This run uses the IHP SG13G2 PDK with a modified .lib file. The gates' delay, capacitance and power values were changed, so the results differ from those of the original IHP SG13G2. The other PDK files (.lef, .gds, wire RC) are unchanged.

File: src/rtl/bcd_pkg.sv
// Shared BCD definitions: FSM state encoding, digit constants and a digit-validity helper.
package bcd_pkg;

  typedef enum logic [2:0] {
    IDLE,
    CHECK,
    SUB,
    NEGATE,
    DONE
  } state_e;

  localparam logic [3:0] BCD_MAX  = 4'd9;
  localparam logic [4:0] BCD_BASE = 5'd10;

  function automatic logic is_bcd_digit(input logic [3:0] v);
    return (v <= BCD_MAX);
  endfunction

endpackage

File: src/rtl/bcd_digit_sub.sv
// One BCD digit of x - y - bin with decimal borrow correction.
module bcd_digit_sub
  import bcd_pkg::*;
(
  input  logic [3:0] x,
  input  logic [3:0] y,
  input  logic       bin,
  output logic [3:0] d,
  output logic       bout
);

  logic signed [4:0] t;

  // Range is -16..15, so the 5-bit signed intermediate never wraps.
  always_comb begin
    t    = signed'({1'b0, x} - {1'b0, y} - {4'b0000, bin});
    bout = (t < 0);
    d    = bout ? 4'(t + signed'(BCD_BASE)) : t[3:0];
  end

endmodule

File: src/rtl/bcd_serial_subtractor.sv
// Digit-serial packed-BCD subtractor returning sign-magnitude |A-B| with a start/done handshake.
module bcd_serial_subtractor
  import bcd_pkg::*;
#(
  parameter int DIGITS = 2
) (
  input  logic                clk,
  input  logic                rst_n,
  input  logic                start,
  input  logic [4*DIGITS-1:0] A,
  input  logic [4*DIGITS-1:0] B,
  output logic                busy,
  output logic                done,
  output logic [4*DIGITS-1:0] DIFF,
  output logic                NEG,
  output logic                INVALID
);

  localparam int W  = 4 * DIGITS;
  localparam int IW = (DIGITS > 1) ? $clog2(DIGITS) : 1;
  localparam logic [IW-1:0] LAST_IDX = IW'(DIGITS - 1);

  state_e          state_q, state_d;
  logic [W-1:0]    a_q, a_d;
  logic [W-1:0]    b_q, b_d;
  logic [W-1:0]    diff_q, diff_d;
  logic [IW-1:0]   idx_q, idx_d;
  logic            borrow_q, borrow_d;
  logic            neg_q, neg_d;
  logic            invalid_q, invalid_d;

  logic [3:0]      op_x, op_y, dig;
  logic            dig_bout;
  logic            any_bad;

  // SUB works on a_i - b_i; NEGATE reuses the same digit unit as 0 - d_i.
  always_comb begin
    op_x = (state_q == NEGATE) ? 4'd0 : a_q[idx_q*4 +: 4];
    op_y = (state_q == NEGATE) ? diff_q[idx_q*4 +: 4] : b_q[idx_q*4 +: 4];
  end

  bcd_digit_sub u_digit (
    .x    (op_x),
    .y    (op_y),
    .bin  (borrow_q),
    .d    (dig),
    .bout (dig_bout)
  );

  always_comb begin
    any_bad = 1'b0;
    for (int k = 0; k < DIGITS; k++) begin
      if (!is_bcd_digit(a_q[k*4 +: 4]) || !is_bcd_digit(b_q[k*4 +: 4])) any_bad = 1'b1;
    end
  end

  always_comb begin
    state_d   = state_q;
    a_d       = a_q;
    b_d       = b_q;
    diff_d    = diff_q;
    idx_d     = idx_q;
    borrow_d  = borrow_q;
    neg_d     = neg_q;
    invalid_d = invalid_q;
    case (state_q)
      IDLE: begin
        if (start) begin
          a_d     = A;
          b_d     = B;
          state_d = CHECK;
        end
      end
      CHECK: begin
        diff_d    = '0;
        neg_d     = 1'b0;
        idx_d     = '0;
        borrow_d  = 1'b0;
        invalid_d = any_bad;
        state_d   = any_bad ? DONE : SUB;
      end
      SUB: begin
        diff_d[idx_q*4 +: 4] = dig;
        borrow_d             = dig_bout;
        idx_d                = idx_q + IW'(1);
        if (idx_q == LAST_IDX) begin
          if (dig_bout) begin
            // A < B: the partial result is the ten's complement of the magnitude.
            neg_d    = 1'b1;
            idx_d    = '0;
            borrow_d = 1'b0;
            state_d  = NEGATE;
          end else begin
            state_d = DONE;
          end
        end
      end
      NEGATE: begin
        diff_d[idx_q*4 +: 4] = dig;
        borrow_d             = dig_bout;
        idx_d                = idx_q + IW'(1);
        if (idx_q == LAST_IDX) begin
          idx_d    = '0;
          borrow_d = 1'b0;
          state_d  = DONE;
        end
      end
      DONE:    state_d = IDLE;
      default: state_d = IDLE;
    endcase
  end

  always_ff @(posedge clk or negedge rst_n) begin
    if (!rst_n) begin
      state_q   <= IDLE;
      a_q       <= '0;
      b_q       <= '0;
      diff_q    <= '0;
      idx_q     <= '0;
      borrow_q  <= 1'b0;
      neg_q     <= 1'b0;
      invalid_q <= 1'b0;
    end else begin
      state_q   <= state_d;
      a_q       <= a_d;
      b_q       <= b_d;
      diff_q    <= diff_d;
      idx_q     <= idx_d;
      borrow_q  <= borrow_d;
      neg_q     <= neg_d;
      invalid_q <= invalid_d;
    end
  end

  assign busy    = (state_q == CHECK) || (state_q == SUB) || (state_q == NEGATE);
  assign done    = (state_q == DONE);
  assign DIFF    = diff_q;
  assign NEG     = neg_q;
  assign INVALID = invalid_q;

endmodule

File: config.mk
export PLATFORM = ihp-sg13g2
export DESIGN_NAME = bcd_serial_subtractor
export DESIGN_NICKNAME = d
export VERILOG_FILES = /design/src/rtl/bcd_pkg.sv /design/src/rtl/bcd_digit_sub.sv /design/src/rtl/bcd_serial_subtractor.sv
export SDC_FILE = /design/constraint.sdc
export NUM_CORES = 1
export LEC_CHECK = 0
export ABC_AREA = 1
export BUFFER_PORTS_ARGS = -buffer_cell sg13g2_buf_2
export CAP_MARGIN = 20
export CORE_MARGIN = 35
export CORE_UTILIZATION = 45
export CTS_CLUSTER_DIAMETER = 80
export DETAILED_ROUTE_END_ITERATION = 12
export LIB_FILES = /design/modified/sg13g2_stdcell_typ_1p20V_25C.lib
export PLACE_DENSITY = 0.67
export RECOVER_POWER = 50
export SLEW_MARGIN = 20
export SYNTH_ARGS = -nofsm -noshare
export SYNTH_HDL_FRONTEND = slang
export SYNTH_SLANG_ARGS = --single-unit
File: constraint.sdc
create_clock -name clk -period 1.7 [get_ports clk]
set_clock_uncertainty 0.2 [all_clocks]
set_input_delay 0.085 -clock clk [delete_from_list [all_inputs] [get_ports clk]]
set_output_delay 0.085 -clock clk [all_outputs]
set_load 0.005 [all_outputs]
File: ihp-sg13g2_excerpts/config.mk
# Excerpt of ihp-sg13g2/config.mk
# The design's config.mk overrides what is set with ?=.
export DONT_USE_CELLS += \
sg13g2_lgcp_1 \
sg13g2_sighold \
sg13g2_slgcp_1 \
sg13g2_dfrbp_2
export IO_PLACER_V ?= Metal2
export IO_PLACER_H ?= Metal3
export MIN_ROUTING_LAYER    ?= Metal2
export MAX_ROUTING_LAYER    ?= Metal5
File: ihp-sg13g2_excerpts/tech.lef
# Excerpt of ihp-sg13g2/lef/sg13g2_tech.lef
LAYER Metal1
  TYPE ROUTING ;
  DIRECTION HORIZONTAL ;
  PITCH 0.42 ;
  WIDTH 0.16 ;
END Metal1
LAYER Metal2
  TYPE ROUTING ;
  DIRECTION VERTICAL ;
  PITCH 0.48 ;
  WIDTH 0.20 ;
END Metal2
LAYER Metal3
  TYPE ROUTING ;
  DIRECTION HORIZONTAL ;
  PITCH 0.42 ;
  WIDTH 0.20 ;
END Metal3
LAYER Metal4
  TYPE ROUTING ;
  DIRECTION VERTICAL ;
  PITCH 0.48 ;
  WIDTH 0.20 ;
END Metal4
LAYER Metal5
  TYPE ROUTING ;
  DIRECTION HORIZONTAL ;
  PITCH 0.42 ;
  WIDTH 0.20 ;
END Metal5
# Excerpt of ihp-sg13g2/lef/sg13g2_stdcell.lef
SITE CoreSite
  CLASS CORE ;
  SIZE 0.48 BY 3.78 ;
END CoreSite
File: ihp-sg13g2_excerpts/setRC.tcl
# Excerpt of ihp-sg13g2/setRC.tcl
# Resistance in kohm and capacitance in pF, per um of wire. Final timing uses extracted values instead.
set_layer_rc -layer Metal2 -resistance 2.53519E-03 -capacitance 1.69121E-04
set_layer_rc -layer Metal3 -resistance 1.54329E-03 -capacitance 1.82832E-04
set_layer_rc -layer Metal4 -resistance 6.31424E-04 -capacitance 1.66454E-04
set_layer_rc -layer Metal5 -resistance 6.84051E-04 -capacitance 8.57431E-05
set_wire_rc -signal -resistance 2.07259E-03 -capacitance 1.73072E-04
set_wire_rc -clock -resistance 2.48603E-03 -capacitance 1.44812E-04
File: ihp-sg13g2_excerpts/modified/cells.lib
/* Modified .lib (not the original IHP SG13G2 values) */
/* Excerpt of the modified library that the flow read. Cells: for some kinds of gate, the type with
   the most total area after synthesis (run 1). It also covers part of the worst setup path after
   synthesis (run 1). Some of that path's arcs have their delay table, with only the index points
   near the path's slews and loads. Further tables are examples, with their first few index points
   only. Other cells, attributes and tables are omitted. */
/* /design/modified/sg13g2_stdcell_typ_1p20V_25C.lib (modified) */
library (sg13g2_stdcell_typ_1p20V_25C) {
  delay_model : table_lookup;
  capacitive_load_unit (1,pf);
  leakage_power_unit : "1pW";
  time_unit : "1ns";
  voltage_unit : "1V";
  nom_voltage : 1.2;
  power_lut_template (POWER_7x7ds1) {
    variable_1 : input_transition_time;
    variable_2 : total_output_net_capacitance;
  }
  lu_table_template (TIMING_DELAY_7x7ds1) {
    variable_1 : input_net_transition;
    variable_2 : total_output_net_capacitance;
  }
  power_lut_template (passive_POWER_7x1ds1) {
    variable_1 : input_transition_time;
  }
  cell (sg13g2_a21oi_1) {
    area : 9.072;
    cell_leakage_power : 72.1205;
    pin (Y) {
      direction : "output";
      function : "!((A1*A2)+B1)";
      internal_power () {
        related_pin : "B1";
        rise_power (POWER_7x7ds1) {
          index_1 ("0.0186, 0.0966");
          index_2 ("0.001, 0.0234");
          values ( \
            "0.0035056, 0.00420504", \
            "0.00341268, 0.00381602" \
          );
        }
      }
    }
    pin (A1) {
      direction : "input";
      capacitance : 0.00195905;
      rise_capacitance : 0.00194085;
      fall_capacitance : 0.00197725;
    }
    pin (A2) {
      direction : "input";
      capacitance : 0.00198217;
      rise_capacitance : 0.00201228;
      fall_capacitance : 0.00195205;
    }
    pin (B1) {
      direction : "input";
      capacitance : 0.00187089;
      rise_capacitance : 0.00191672;
      fall_capacitance : 0.00182506;
    }
  }
  cell (sg13g2_a21oi_2) {
    area : 14.5152;
    pin (Y) {
      direction : "output";
      function : "!((A1*A2)+B1)";
      timing () {
        related_pin : "A1";
        timing_sense : negative_unate;
        timing_type : combinational;
        cell_rise (TIMING_DELAY_7x7ds1) {
          index_1 ("0.0186, 0.0966");
          index_2 ("0.001, 0.0468, 0.078");
          values ( \
            "0.0371396, 0.155312, 0.234032", \
            "0.0585492, 0.183477, 0.262596" \
          );
        }
      }
    }
    pin (A1) {
      direction : "input";
      capacitance : 0.00377848;
      rise_capacitance : 0.00374277;
      fall_capacitance : 0.00381417;
    }
    pin (A2) {
      direction : "input";
      capacitance : 0.00395218;
      rise_capacitance : 0.00401138;
      fall_capacitance : 0.00389298;
    }
    pin (B1) {
      direction : "input";
      capacitance : 0.00366607;
      rise_capacitance : 0.00375807;
      fall_capacitance : 0.00357406;
    }
  }
  cell (sg13g2_and3_1) {
    area : 12.7008;
    cell_leakage_power : 63.0647;
    pin (X) {
      direction : "output";
      function : "(A*B*C)";
      timing () {
        related_pin : "A";
        timing_sense : positive_unate;
        timing_type : combinational;
        cell_rise (TIMING_DELAY_7x7ds1) {
          index_1 ("0.0186, 0.0966, 0.174");
          index_2 ("0.001, 0.0234, 0.039");
          values ( \
            "0.0791124, 0.145647, 0.184334", \
            "0.107096, 0.17408, 0.213021", \
            "0.127467, 0.195802, 0.234762" \
          );
        }
      }
    }
    pin (A) {
      direction : "input";
      capacitance : 0.00167358;
      rise_capacitance : 0.00166888;
      fall_capacitance : 0.00167827;
    }
    pin (B) {
      direction : "input";
      capacitance : 0.00165951;
      rise_capacitance : 0.00168731;
      fall_capacitance : 0.00163171;
    }
    pin (C) {
      direction : "input";
      capacitance : 0.00166484;
      rise_capacitance : 0.00170056;
      fall_capacitance : 0.00162911;
    }
  }
  cell (sg13g2_buf_1) {
    area : 7.2576;
    cell_leakage_power : 50.7458;
    pin (X) {
      direction : "output";
      function : "A";
      timing () {
        related_pin : "A";
        timing_sense : positive_unate;
        timing_type : combinational;
        cell_rise (TIMING_DELAY_7x7ds1) {
          index_1 ("0.0186, 0.0966");
          index_2 ("0.001, 0.0234, 0.039");
          values ( \
            "0.0516889, 0.119928, 0.165247", \
            "0.0862933, 0.155197, 0.20059" \
          );
        }
      }
    }
    pin (A) {
      direction : "input";
      capacitance : 0.00208232;
      rise_capacitance : 0.00210931;
      fall_capacitance : 0.00205533;
    }
  }
  cell (sg13g2_dfrbpq_1) {
    area : 48.9888;
    cell_leakage_power : 224.627;
    pin (Q) {
      direction : "output";
      function : "IQ";
      timing () {
        related_pin : "CLK";
        timing_sense : non_unate;
        timing_type : rising_edge;
        cell_rise (TIMING_DELAY_7x7ds1) {
          index_1 ("0.0186, 0.0966, 0.174");
          index_2 ("0.001, 0.0234");
          values ( \
            "0.179759, 0.254789", \
            "0.222965, 0.298657", \
            "0.252485, 0.328037" \
          );
        }
      }
    }
    pin (CLK) {
      direction : "input";
      capacitance : 0.00238192;
      rise_capacitance : 0.00255364;
      fall_capacitance : 0.00218159;
      internal_power () {
        rise_power (passive_POWER_7x1ds1) {
          index_1 ("0.0186, 0.0966");
          values ( \
            "0.0138085, 0.0133256" \
          );
        }
      }
    }
    pin (D) {
      direction : "input";
      capacitance : 0.00122087;
      rise_capacitance : 0.0012122;
      fall_capacitance : 0.00122956;
    }
    pin (RESET_B) {
      direction : "input";
      capacitance : 0.00437453;
      rise_capacitance : 0.00438307;
      fall_capacitance : 0.00436741;
    }
    ff (IQ,IQN) {
      clear : "RESET_B'";
      clocked_on : "CLK";
      next_state : "D";
    }
  }
  cell (sg13g2_inv_1) {
    area : 5.4432;
    cell_leakage_power : 31.5016;
    pin (Y) {
      direction : "output";
      function : "!(A)";
    }
    pin (A) {
      direction : "input";
      capacitance : 0.00266673;
      rise_capacitance : 0.00271486;
      fall_capacitance : 0.00261861;
    }
  }
  cell (sg13g2_inv_4) {
    area : 10.8864;
    pin (Y) {
      direction : "output";
      function : "!(A)";
      timing () {
        related_pin : "A";
        timing_sense : negative_unate;
        timing_type : combinational;
        cell_fall (TIMING_DELAY_7x7ds1) {
          index_1 ("0.0186, 0.0966");
          index_2 ("0.001, 0.0936");
          values ( \
            "0.0227704, 0.10096", \
            "0.0447724, 0.164748" \
          );
        }
      }
    }
    pin (A) {
      direction : "input";
      capacitance : 0.0104356;
      rise_capacitance : 0.0106227;
      fall_capacitance : 0.0102484;
    }
  }
  cell (sg13g2_mux2_1) {
    area : 18.144;
    cell_leakage_power : 177.364;
    pin (X) {
      direction : "output";
      function : "(!S*A0)+(S*A1)";
      timing () {
        related_pin : "A0";
        timing_sense : positive_unate;
        timing_type : combinational;
        cell_rise (TIMING_DELAY_7x7ds1) {
          index_1 ("0.0186, 0.0966, 0.174");
          index_2 ("0.001, 0.0234, 0.039");
          values ( \
            "0.0940926, 0.1782, 0.231068", \
            "0.136389, 0.220893, 0.273875", \
            "0.165171, 0.250739, 0.303891" \
          );
        }
      }
    }
    pin (A0) {
      direction : "input";
      capacitance : 0.00258591;
      rise_capacitance : 0.0026254;
      fall_capacitance : 0.00254641;
    }
    pin (A1) {
      direction : "input";
      capacitance : 0.00268269;
      rise_capacitance : 0.00272202;
      fall_capacitance : 0.00264336;
    }
    pin (S) {
      direction : "input";
      capacitance : 0.00469679;
      rise_capacitance : 0.00473983;
      fall_capacitance : 0.00465375;
    }
  }
  cell (sg13g2_nand2_1) {
    area : 7.2576;
    cell_leakage_power : 59.3093;
    pin (Y) {
      direction : "output";
      function : "!(A*B)";
    }
    pin (A) {
      direction : "input";
      capacitance : 0.00190471;
      rise_capacitance : 0.00193224;
      fall_capacitance : 0.00187719;
    }
    pin (B) {
      direction : "input";
      capacitance : 0.00196556;
      rise_capacitance : 0.00204338;
      fall_capacitance : 0.00188773;
    }
  }
  cell (sg13g2_nand2_2) {
    area : 10.8864;
    pin (Y) {
      direction : "output";
      function : "!(A*B)";
      timing () {
        related_pin : "A";
        timing_sense : negative_unate;
        timing_type : combinational;
        cell_fall (TIMING_DELAY_7x7ds1) {
          index_1 ("0.0186, 0.0966");
          index_2 ("0.001, 0.0468, 0.078");
          values ( \
            "0.033866, 0.156754, 0.237882", \
            "0.0593703, 0.20726, 0.289373" \
          );
        }
      }
    }
    pin (A) {
      direction : "input";
      capacitance : 0.00369047;
      rise_capacitance : 0.00375159;
      fall_capacitance : 0.00362936;
    }
    pin (B) {
      direction : "input";
      capacitance : 0.00377067;
      rise_capacitance : 0.00392852;
      fall_capacitance : 0.00361281;
    }
  }
  cell (sg13g2_nor2_1) {
    area : 7.2576;
    cell_leakage_power : 52.2418;
    pin (Y) {
      direction : "output";
      function : "!(A+B)";
      internal_power () {
        related_pin : "B";
        rise_power (POWER_7x7ds1) {
          index_1 ("0.0186, 0.0966");
          index_2 ("0.001, 0.0234");
          values ( \
            "0.00356407, 0.00423069", \
            "0.00343097, 0.00382655" \
          );
        }
      }
    }
    pin (A) {
      direction : "input";
      capacitance : 0.00197644;
      rise_capacitance : 0.00195792;
      fall_capacitance : 0.00199497;
    }
    pin (B) {
      direction : "input";
      capacitance : 0.00189739;
      rise_capacitance : 0.0019453;
      fall_capacitance : 0.00184947;
    }
  }
  cell (sg13g2_nor3_1) {
    area : 9.072;
    pin (Y) {
      direction : "output";
      function : "!(A+B+C)";
      timing () {
        related_pin : "C";
        timing_sense : negative_unate;
        timing_type : combinational;
        cell_fall (TIMING_DELAY_7x7ds1) {
          index_1 ("0.0186, 0.0966");
          index_2 ("0.001, 0.0234");
          values ( \
            "0.0202845, 0.0623109", \
            "0.0403099, 0.101527" \
          );
        }
      }
    }
    pin (A) {
      direction : "input";
      capacitance : 0.00195714;
      rise_capacitance : 0.00193058;
      fall_capacitance : 0.00198368;
    }
    pin (B) {
      direction : "input";
      capacitance : 0.00196447;
      rise_capacitance : 0.00195822;
      fall_capacitance : 0.00197072;
    }
    pin (C) {
      direction : "input";
      capacitance : 0.00188419;
      rise_capacitance : 0.00193452;
      fall_capacitance : 0.00183387;
    }
  }
  cell (sg13g2_o21ai_1) {
    area : 9.072;
    cell_leakage_power : 107.644;
    pin (Y) {
      direction : "output";
      function : "!((A1+A2)*B1)";
      timing () {
        related_pin : "A1";
        timing_sense : negative_unate;
        timing_type : combinational;
        cell_rise (TIMING_DELAY_7x7ds1) {
          index_1 ("0.0186, 0.0966");
          index_2 ("0.001, 0.0234, 0.039");
          values ( \
            "0.10561, 0.353331, 0.522955", \
            "0.15065, 0.404531, 0.574602" \
          );
        }
      }
    }
    pin (A1) {
      direction : "input";
      capacitance : 0.00219151;
      rise_capacitance : 0.00225172;
      fall_capacitance : 0.0021313;
    }
    pin (A2) {
      direction : "input";
      capacitance : 0.00217139;
      rise_capacitance : 0.0022929;
      fall_capacitance : 0.00204988;
    }
    pin (B1) {
      direction : "input";
      capacitance : 0.00208626;
      rise_capacitance : 0.00214475;
      fall_capacitance : 0.00202777;
    }
  }
  cell (sg13g2_xor2_1) {
    area : 14.5152;
    cell_leakage_power : 97.953;
    pin (X) {
      direction : "output";
      function : "(A^B)";
      timing () {
        related_pin : "A";
        timing_sense : non_unate;
        timing_type : combinational;
        cell_rise (TIMING_DELAY_7x7ds1) {
          index_1 ("0.0186, 0.0966");
          index_2 ("0.001, 0.0234");
          values ( \
            "0.0933747, 0.303161", \
            "0.13887, 0.35579" \
          );
        }
      }
    }
    pin (A) {
      direction : "input";
      capacitance : 0.00545801;
      rise_capacitance : 0.00552297;
      fall_capacitance : 0.00539304;
    }
    pin (B) {
      direction : "input";
      capacitance : 0.00487883;
      rise_capacitance : 0.00495593;
      fall_capacitance : 0.00480173;
    }
  }
}
Results with the modified .lib:
After elaboration in Yosys (flattened, before gate mapping) --
Cells that the tools add are included.
Word-level totals: output and inout bits 12, register bits after elaboration 31, bits of input ports 19, logic and storage cells 69
Operators by class: reduce and logical (&&, ||, !) cells 16, order comparisons 5, shift operators 5, add/subtract/negate cells 5, multiplexer cells 22, equality and inequality tests 8
Operators by type and width (number):
- 3-bit negation with 34-bit output | 1
- 4-bit by 34-bit variable shift with 8-bit output (first input constant) | 1
- 4-bit by 34-bit indexed part select with 8-bit output | 1
- 8-bit by 4-bit indexed part select with 4-bit output | 3
- 4-bit less-or-equal comparator (second input constant) | 4
- 8-bit one-hot mux with 2 select lines | 1
- 3-bit two-way mux | 5
- 4-bit two-way mux | 3
- 3-bit one-hot mux with 4 select lines | 1
- 8-bit bitwise mux | 1
- 1-bit two-way mux | 8
- 2-bit != test (second input constant) | 4
- 3-bit by 2-bit equality test with 1-bit output (second input constant) | 2
- 3-bit AND reduction | 2
- 5-bit by 1-bit < comparator with 1-bit output (second input constant) | 1
- 4-bit by 4-bit subtractor with 5-bit output | 1
- 5-bit by 1-bit subtractor with 5-bit output | 1
- 4-bit adder (second input constant) | 1
- 1-bit zero test | 4
- 1-bit logical OR | 4
- 1-bit one-hot mux with 2 select lines | 2
- 2-bit nonzero test | 2
- 3-bit by 1-bit equality test with 1-bit output (second input constant) | 1
- 3-bit equality test (second input constant) | 1
- 6 further kinds | 6

Depth between registers and ports, before layout --
Gate-level depths: netlist (run 1).
depth in word-level cells 9, mapped depth 18, gate-level depth less buffers 18

Cells and area by module --
From an unflattened synthesis (run 1), not the netlist that was laid out.
Second synthesis, totals: cell total of the unflattened synthesis 265, area, all modules 3394.6 um2
By module, submodules not included:
- bcd_serial_subtractor | instances 1, cells an instance 219, seq. area each 1518.7 um2, area an instance 2968.2 um2
- bcd_digit_sub | instances 1, cells an instance 46, seq. area each 0.0 um2, area an instance 426.4 um2

Least setup slack after synthesis (run 1) --
OpenSTA, ideal clock, no wires.
path type reg-to-reg, start register state_q[0], end register diff_q[3], in the netlist DIFF[3], arrival 1.165 ns, stages on the path, launching flop included 19, library setup time 0.131 ns, period minus slack after synthesis 1.496 ns, path buffers 0, data required time 1.369 ns, setup slack 0.204 ns, path through dfrbpq_1 -> inv_4 -> nor2_2 -> nand2_2 -> nor2b_1 -> nor3_1 -> nor2_2 -> nand2_2 -> a21oi_2 -> nand2_2 -> a21oi_2 -> nor2b_2 -> nor3_2 -> nor2_2 -> nor2_2 -> nor2b_2 -> nor3_1 -> nor2b_2 -> inv_2
Between the ends: word-level cells in the longest chain between the ends 9, elaborated cells between the ends (all ways) 15, classes of those cells add/sub (3); order compare (1); eq/ne (3); shift (1); mux (5); reduce/logical (2)
RTL lines:
- start, declared | RTL line bcd_serial_subtractor.sv:23 | state_e state_q, state_d;
- start signal, assigned | RTL line bcd_serial_subtractor.sv:124 | state_q <= state_d;
- 3-bit by 2-bit equality test with 1-bit output | RTL line bcd_serial_subtractor.sv:38, bcd_serial_subtractor.sv:39, bcd_serial_subtractor.sv:66
- 4-bit two-way mux (on tied branches) | RTL line bcd_serial_subtractor.sv:38, bcd_serial_subtractor.sv:39
- 4-bit by 4-bit subtractor with 5-bit output | RTL line bcd_digit_sub.sv:16 | t = signed'({1'b0, x} - {1'b0, y} - {4'b0000, bin});
- 5-bit by 1-bit subtractor with 5-bit output | RTL line bcd_digit_sub.sv:16
- 4-bit adder / 5-bit by 1-bit < comparator with 1-bit output (equally long branches) | RTL line bcd_digit_sub.sv:18, bcd_digit_sub.sv:17
- 4-bit two-way mux | RTL line bcd_digit_sub.sv:18 | d = bout ? 4'(t + signed'(BCD_BASE)) : t[3:0];
- 4-bit by 34-bit indexed part select with 8-bit output | RTL line bcd_serial_subtractor.sv:83, bcd_serial_subtractor.sv:99
- 8-bit bitwise mux | RTL line bcd_serial_subtractor.sv:83, bcd_serial_subtractor.sv:99
- 8-bit one-hot mux with 2 select lines | RTL line bcd_serial_subtractor.sv:66 | case (state_q)
- end signal, assigned | RTL line bcd_serial_subtractor.sv:127 | diff_q <= diff_d;
- end, declared | RTL line bcd_serial_subtractor.sv:26 | logic [W-1:0] diff_q, diff_d;
Several ways; a longest one is shown, not always the timed one. A chain may end at the register's enable or synchronous reset.

Final worst setup path (run 1) --
Ends and elaborated chain as after synthesis.

Cells and area after synthesis (run 1), for the excerpt's cell types --
Cells by type:
- dfrbpq_1 | number 31, total area 1518.7 um2
- nor2_1 | number 45, total area 326.6 um2
- a21oi_1 | number 32, total area 290.3 um2
- inv_1 | number 43, total area 234.1 um2
- nor3_1 | number 18, total area 163.3 um2
- nand2_1 | number 9, total area 65.3 um2
- mux2_1 | number 2, total area 36.3 um2
- nand2_2 | number 3, total area 32.7 um2
- a21oi_2 | number 2, total area 29.0 um2
- buf_1 | number 3, total area 21.8 um2
- inv_4 | number 2, total area 21.8 um2
- o21ai_1 | number 2, total area 18.1 um2
- xor2_1 | number 1, total area 14.5 um2
- and3_1 | number 1, total area 12.7 um2
- types not in the excerpt (10) | number 47, total area 489.7 um2
- total | number 241, total area 3274.8 um2

Cell delays on the worst setup path before layout (run 1) --
OpenSTA, ideal clock, no wires.
Launch: path type reg-to-reg, clock arrival at the launching flip-flop 0.0000 ns
Arc by arc:
- dfrbpq_1 | arc CLK to Q, edges rise to rise, slew at the input 0.0000 ns, fanout 3, output load 0.0145 pF, cell delay 0.2146 ns
- inv_4 | arc A to Y, edges rise to fall, slew at the input 0.0794 ns, fanout 4, output load 0.0092 pF, cell delay 0.0497 ns
- nor2_2 | arc B to Y, edges fall to rise, slew at the input 0.0329 ns, fanout 5, output load 0.0124 pF, cell delay 0.0600 ns
- nand2_2 | arc A to Y, edges rise to fall, slew at the input 0.0609 ns, fanout 7, output load 0.0231 pF, cell delay 0.1137 ns
- nor2b_1 | arc A to Y, edges fall to rise, slew at the input 0.1033 ns, fanout 1, output load 0.0019 pF, cell delay 0.0556 ns
- nor3_1 | arc C to Y, edges rise to fall, slew at the input 0.0444 ns, fanout 1, output load 0.0036 pF, cell delay 0.0324 ns
- nor2_2 | arc B to Y, edges fall to rise, slew at the input 0.0271 ns, fanout 2, output load 0.0057 pF, cell delay 0.0407 ns
- nand2_2 | arc A to Y, edges rise to fall, slew at the input 0.0365 ns, fanout 2, output load 0.0053 pF, cell delay 0.0517 ns
- a21oi_2 | arc A1 to Y, edges fall to rise, slew at the input 0.0387 ns, fanout 2, output load 0.0075 pF, cell delay 0.0596 ns
- nand2_2 | arc A to Y, edges rise to fall, slew at the input 0.0507 ns, fanout 3, output load 0.0084 pF, cell delay 0.0658 ns
- a21oi_2 | arc A1 to Y, edges fall to rise, slew at the input 0.0522 ns, fanout 4, output load 0.0092 pF, cell delay 0.0679 ns
- nor2b_2 | arc A to Y, edges rise to fall, slew at the input 0.0566 ns, fanout 2, output load 0.0054 pF, cell delay 0.0306 ns
- nor3_2 | arc C to Y, edges fall to rise, slew at the input 0.0227 ns, fanout 2, output load 0.0057 pF, cell delay 0.0585 ns
- nor2_2 | arc B to Y, edges rise to fall, slew at the input 0.0640 ns, fanout 7, output load 0.0216 pF, cell delay 0.0573 ns
- nor2_2 | arc B to Y, edges fall to rise, slew at the input 0.0415 ns, fanout 1, output load 0.0038 pF, cell delay 0.0392 ns
- nor2b_2 | arc A to Y, edges rise to fall, slew at the input 0.0324 ns, fanout 2, output load 0.0039 pF, cell delay 0.0233 ns
- nor3_1 | arc B to Y, edges fall to rise, slew at the input 0.0208 ns, fanout 1, output load 0.0038 pF, cell delay 0.0823 ns
- nor2b_2 | arc A to Y, edges rise to fall, slew at the input 0.0760 ns, fanout 1, output load 0.0052 pF, cell delay 0.0350 ns
- inv_2 | arc A to Y, edges fall to rise, slew at the input 0.0230 ns, fanout 1, output load 0.0012 pF, cell delay 0.0267 ns
At the end point: arrival 1.1647 ns, data required time 1.3686 ns, setup slack 0.2039 ns

Results with the modified .lib:
==> results of run 1 <==
synth_stat cells:
master     n
nand2_2    3
mux2_1     2
a21o_1     1
xor2_1     1
nor2b_2    7
a22oi_1    6
nor2_1    45
and3_1     1
inv_2      5
buf_2      2
nand2_1    9
nor2b_1   14
dfrbpq_1  31
inv_4      2
a21oi_1   32
nor2_2     6
a21oi_2    2
nor3_1    18
o21ai_1    2
inv_1     43
nand2b_1   1
buf_1      3
nand3_1    2
nor3_2     3
layout make-up:
class                   count  area, sq um
fillers                   374         2590
flip-flops and latches     31         1520
multi-input cells         155         1490
repair buffers             70          709
inverters                  50          294
clock buffers              10          140
layer usage:
metal   global-route usage (%)  routed length, um  up-vias
Metal1                       -                  -      931
Metal2                    9.36               3730      699
Metal3                    6.23               2770       26
Metal4                       0                144        2
Metal5                       0                 17        -
layout by cell type, fill, tap and decap left out, types with 2 or more instances in the layout:
master         synthesis  layout
a21oi_2                2       2
nor2_2                 6       7
nor2_1                45      44
a21oi_1               32      32
dlygate4sd3_1          0      18
nand2_1                9       9
nor2b_1               14      12
o21ai_1                2       2
buf_4                  0       9
a22oi_1                6       6
nor2b_2                7       9
inv_2                  5       6
nand3_1                2       2
inv_4                  2       2
mux2_1                 2       2
nand2_2                3       3
buf_2                  2      22
buf_1                  3      31
inv_1                 43      42
dfrbpq_1              31      30
nor3_1                18      11
nor3_2                 3      10
state kept, by name, indices dropped and copies added, names as in the netlist:
name      cells
a_q           8
DIFF          8
INVALID       1
borrow_q      1
idx_q         1
b_q           8
NEG           1
state_q       3
critical path, stage by stage (launching register included):
cell and delay [ns]:
dfrbpq_2 0.23, inv_4 0.04, nor2_2 0.05, nand2_2 0.13
nor2b_1 0.08, nor3_2 0.03, nor2_2 0.05, nand2_2 0.06
a21oi_2 0.07, nand2_2 0.07, buf_1 0.09, inv_1 0.05
nor3_1 0.04, nor2_2 0.09, nor3_2 0.05, nor2_2 0.05
nor2b_2 0.03, nor3_1 0.09, nor2b_2 0.04, inv_2 0.03
what timing repair did:
item / in CTS / in global routing
setup buffers: 0 / 5
gates resized for setup: 0 / 14
hold endpoints to repair: 23 / 0
hold buffers: 18 / 0
endpoints found under the setup margin: 0 / 11
cell families (layout without fill, tap and decap cells):
kind of cell | count (synthesis) | in the layout | synth area share [%]
buffers and inverters | 55 | 130 | 10.1
xor gates and xnor gates | 1 | 1 | 0.443
DFF | 31 | 31 | 46.4
and+or+nand+nor | 109 | 109 | 29.3
AOI/OAI and AO/OA | 43 | 43 | 12.7
muxes | 2 | 2 | 1.11
path summary, 6_finish.rpt:
| kind | startpoint | to |
|---|---|---|
| worst max register to register | state_q[0]$_DFFE_PN0P_ | DIFF[3]$_DFFE_PN0P_ |
| max in group asynchronous | rst_n | b_q[5]$_DFFE_PN0P_ |
| worst max-delay path | state_q[0]$_DFFE_PN0P_ | DIFF[3]$_DFFE_PN0P_ |
| min in group asynchronous | rst_n | state_q[0]$_DFFE_PN0P_ |
| worst min-delay path | a_q[0]$_DFFE_PN0P_ | a_q[0]$_DFFE_PN0P_ |
| worst min register to register | a_q[0]$_DFFE_PN0P_ | a_q[0]$_DFFE_PN0P_ |
through the flow:
step	worst slack, ns	hold WS (ns)	instances	instance area (sq um)	util [%]
detailed placement	0.0451	0.0505	283	3630	53.9
finish	0.0283	0.134	316	4150	61.5
floorplan	0.204	-0.0166	241	3270	-
global placement	0.0929	0.0467	283	3630	53.9
global route	-0.0733	0.162	316	4150	61.5
CTS	0.0170	0.137	311	4070	60.3
==> out/results.ini, run 1 <==
[outcome]
outcome=finished, final reports clean

[critical_path]
path_max_fanout=7
cp.arrival_ns=1.58
crit_path_end_kind=flip-flop
worst_r2r_path_depth=19
r2r_setup_slack_ns=0.03
worstPathRequired_ns=1.61
start_kind=flip-flop
setup.worst_path.class=flip-flop to flip-flop

[yosys]
synth_top_cell_area_share_pct=46.4
yosysTopAreaCell=dfrbpq_1
synth.distinct_cells=24
netlist_top_cells_area=dfrbpq_1 (46%), nor2_1 (10%), a21oi_1 (8.9%), inv_1 (7.1%), nor3_1 (5.0%)
ys_seq_area_share_pct=46.4
syn-cell-area_sq_um=3270
ys_warn_count=1
syn_nets=260
synthCells=241
avgSynthCellArea_sq_um=13.6
synth_seq_cells=31

[placement]
portBuffers=30
gp_congestion=0.487
hpwlAfterDp_um=5050

[sta]
setup_violations=0
relSlewSlack_pct=85.8
rsz0062_at_grt=yes
final_hold_viol_count=0
drv_slew=0
max_freq_mhz=598
tightest_slew_ns=0.356
min_period_ns=1.67
setup_tns_ns=0
period_share_pct=98.3
drv_fanout=0

[die]
die-area_sq_um=24100
initial_utilization_pct=48.6
core_area_sq_um=6740
ios=31
row_count=21
die_h_um=155
die_w_um=155
tap_cells=0

[drt]
wirelength_um=6670
drt_drc_violations_left=0
drtPass1Iterations=5
vias=1658
initialDrtViolationCount=96
routedWlPerCell_um=21.1
drtAntennaViolNets=0
avgViaCountPerCell=5.25

[grt]
antenna_found_initial=0
grt_use_total_pct=3.82
grt_overflow=0
grt_max_degree=9
grt_pass1_vias=1718
grt_pass1_wl_um=10200

[clock_tree]
cts_tree=done
cts_buffer_depth=2
clk_latency_ns=0.23
root_buffer=buf_4
path_clk_slew_ns=0.05
cts-buffers-inserted=9
cts_max_level=3
clock-sinks=31

[min_path]
hold-path-cell-count=2
hp-class=flip-flop to flip-flop

[cells_and_area]
final_nets=336
final_layout_size_suffix_gt1_share_pct=22.5
antennaDiodeCount=0
areaGrowthSynthToFinish_pct=26.7

[job]
max_cap_viol_count=0

Power of run 1 is not shown: default switching activity piles up to over one toggle a cycle in this logic, so the estimate is an artifact.
==> inputs of run 2 (changes only) <==
- CTS_CLUSTER_SIZE: not set -> 4
- GPL_TIMING_DRIVEN: not set -> 0
Results with the modified .lib:
==> run 2 against run 1 <==
Against the previous run:
- the flow now finishes with violations (negative setup slack)
- flip-flop and latch count unchanged
- die area unchanged
- global-route usage increased by 0.53 points
- critical endpoint is now DIFF[6]$_DFFE_PN0P_
- highest routed layer is now Metal4
==> out/results.ini, run 2 (synthesis results as in run 1) <==
[cells_and_area]
final_nets=345
seqCellArea_sq_um=1520
final_cell_mix=inv_1 (42), nor2_1 (41), buf_1 (35), a21oi_1 (31), dfrbpq_1 (29)
multiInputGateArea_sq_um=1500
fillers=345
instances_no_fill=325
final_layout_size_suffix_gt1_share_pct=24.9
final_common_cell=inv_1
areaGrowthSynthToFinish_pct=30.6
antennaDiodeCount=0
final_util_pct=63.4

[drt]
wirelength_um=7500
drtAntennaViolNets=0
routedWlPerCell_um=23.1
drt_drc_violations_left=0
vias=1766
initialDrtViolationCount=64
avgViaCountPerCell=5.43
drtPass1Iterations=4

[grt]
metal2_usage_pct=11.4
grt.busiest_layer=Metal2
grt_pass1_wl_um=11500
metal3_usage_pct=6.47
grtUsagemetal4_pct=0
grt_use_total_pct=4.35
grt_max_degree=9
antenna_found_initial=0
grt_pass1_vias=1800
grt_overflow=0

[clock_tree]
cts_tree=done
cts_buffer_depth=2
root_buffer=buf_4
path_clk_slew_ns=0.04
clock-sinks=31
cts-buffers-inserted=9
cts_max_level=3
clk_latency_ns=0.23

[die]
die_h_um=155
ios=31
row_count=21
die_w_um=155
tap_cells=0
initial_utilization_pct=48.6
die-area_sq_um=24100
core_area_sq_um=6740

[min_path]
hp-class=input pin to asynchronous set/reset pin

[sta]
relSlewSlack_pct=85.5
setup_ws_ns=-0.0457
setup_tns_ns=-0.128
min_period_ns=1.75
final_hold_viol_count=0
rsz0062_at_grt=yes
tightest_slew_ns=0.364
drv_fanout=0
drv_slew=0
setup_violations=5
max_freq_mhz=573
fin_hold_ws_ns=0.0441
period_share_pct=103

[critical_path]
crit_chain=inv_4, nor2_2, nand2_2, buf_1, nor2b_1, nor3_1, nor2_2, nand2_2, a21oi_2, nand2_2, a21oi_2, buf_1, nor2_1, nand2b_1, nor3_2, nor3_2, nor2b_2, inv_2
path_buf_inv=4
setup.worst_path.class=flip-flop to flip-flop
r2r_setup_slack_ns=-0.05
worstPathRequired_ns=1.61
cp.depth=18
crit_path_end_kind=flip-flop
cp.arrival_ns=1.65
path_max_fanout=3
cpMostUsedCell=nand2_2
max_stage_delay_ns=0.24
critPathTopFamily=simple AND/OR/NAND/NOR gates
start_kind=flip-flop
reg2reg_to=DIFF[6]$_DFFE_PN0P_
worst_r2r_path_depth=18
cp_slowest_cell=dfrbpq_2
r2r-start=state_q[0]$_DFFE_PN0P_

[outcome]
outcome=complete, but fails checks
violations=negative setup slack

[placement]
portBuffers=30
dp_cells=281
hpwlAfterDp_um=5500
gp_congestion=0.481

[job]
max_cap_viol_count=0

==> run 2: cell count changes in the layout (fill, tap and decap cells not counted), sizes merged <==
cell	before	now
dlygate4sd3	18	17
buf	62	72
==> run 2: final cells by class <==
class                      count  area share, %
timing repair buffer          74           18.0
inverter                      50           6.87
sequential                    31           35.6
buffer                         5           1.27
clock buffer                  10           3.27
multi-input combinational    155           35.0
==> run 2: routing by layer <==
metal	wire [um]	share of wire, %	up-vias
Metal5	0	0	-
Metal4	155	2.1	0
Metal3	3150	42	32
Metal2	4190	56	785
Metal1	-	-	949
==> run 2: repair_timing <==
item	4_1_cts	5_1_grt
pin swaps	1	7
setup buffers	4	14
gates resized for setup	10	13
hold buffers	17	0
endpoints found under the hold margin	19	0
setup endpoints to repair	11	11
==> run 2: worst reg2reg max path: cells and delay by family, from the launching register on <==
kind	cells	stage delay, ns
DFF	1	0.24
and+or+nand+nor	12	0.78
AOI/OAI and AO/OA	2	0.15
buffers and inverters	4	0.24
==> run 2: how the worst max path moves through the flow <==
stage	from	endpoint	slack [ns]
global route	state_q[0]$_DFFE_PN0P_	DIFF[6]$_DFFE_PN0P_	-0.13
CTS	state_q[0]$_DFFE_PN0P_	DIFF[5]$_DFFE_PN0P_	0.006
floorplan	state_q[0]$_DFFE_PN0P_	DIFF[3]$_DFFE_PN0P_	0.20
global placement	state_q[0]$_DFFE_PN0P_	DIFF[3]$_DFFE_PN0P_	0.02
finish	state_q[0]$_DFFE_PN0P_	DIFF[6]$_DFFE_PN0P_	-0.05
detailed placement	idx_q$_DFFE_PN0P_	DIFF[3]$_DFFE_PN0P_	-0.26
==> run 2: per-stage QoR <==
step	cell area (sq um)	setup WS, ns
2_1_floorplan	3270	0.204
3_3_place_gp	3550	0.0234
3_5_place_dp	3620	-0.264
4_1_cts	4120	0.00581
5_1_grt	4280	-0.130
6_report	4280	-0.0457
Power of run 2 is left out for the same reason.
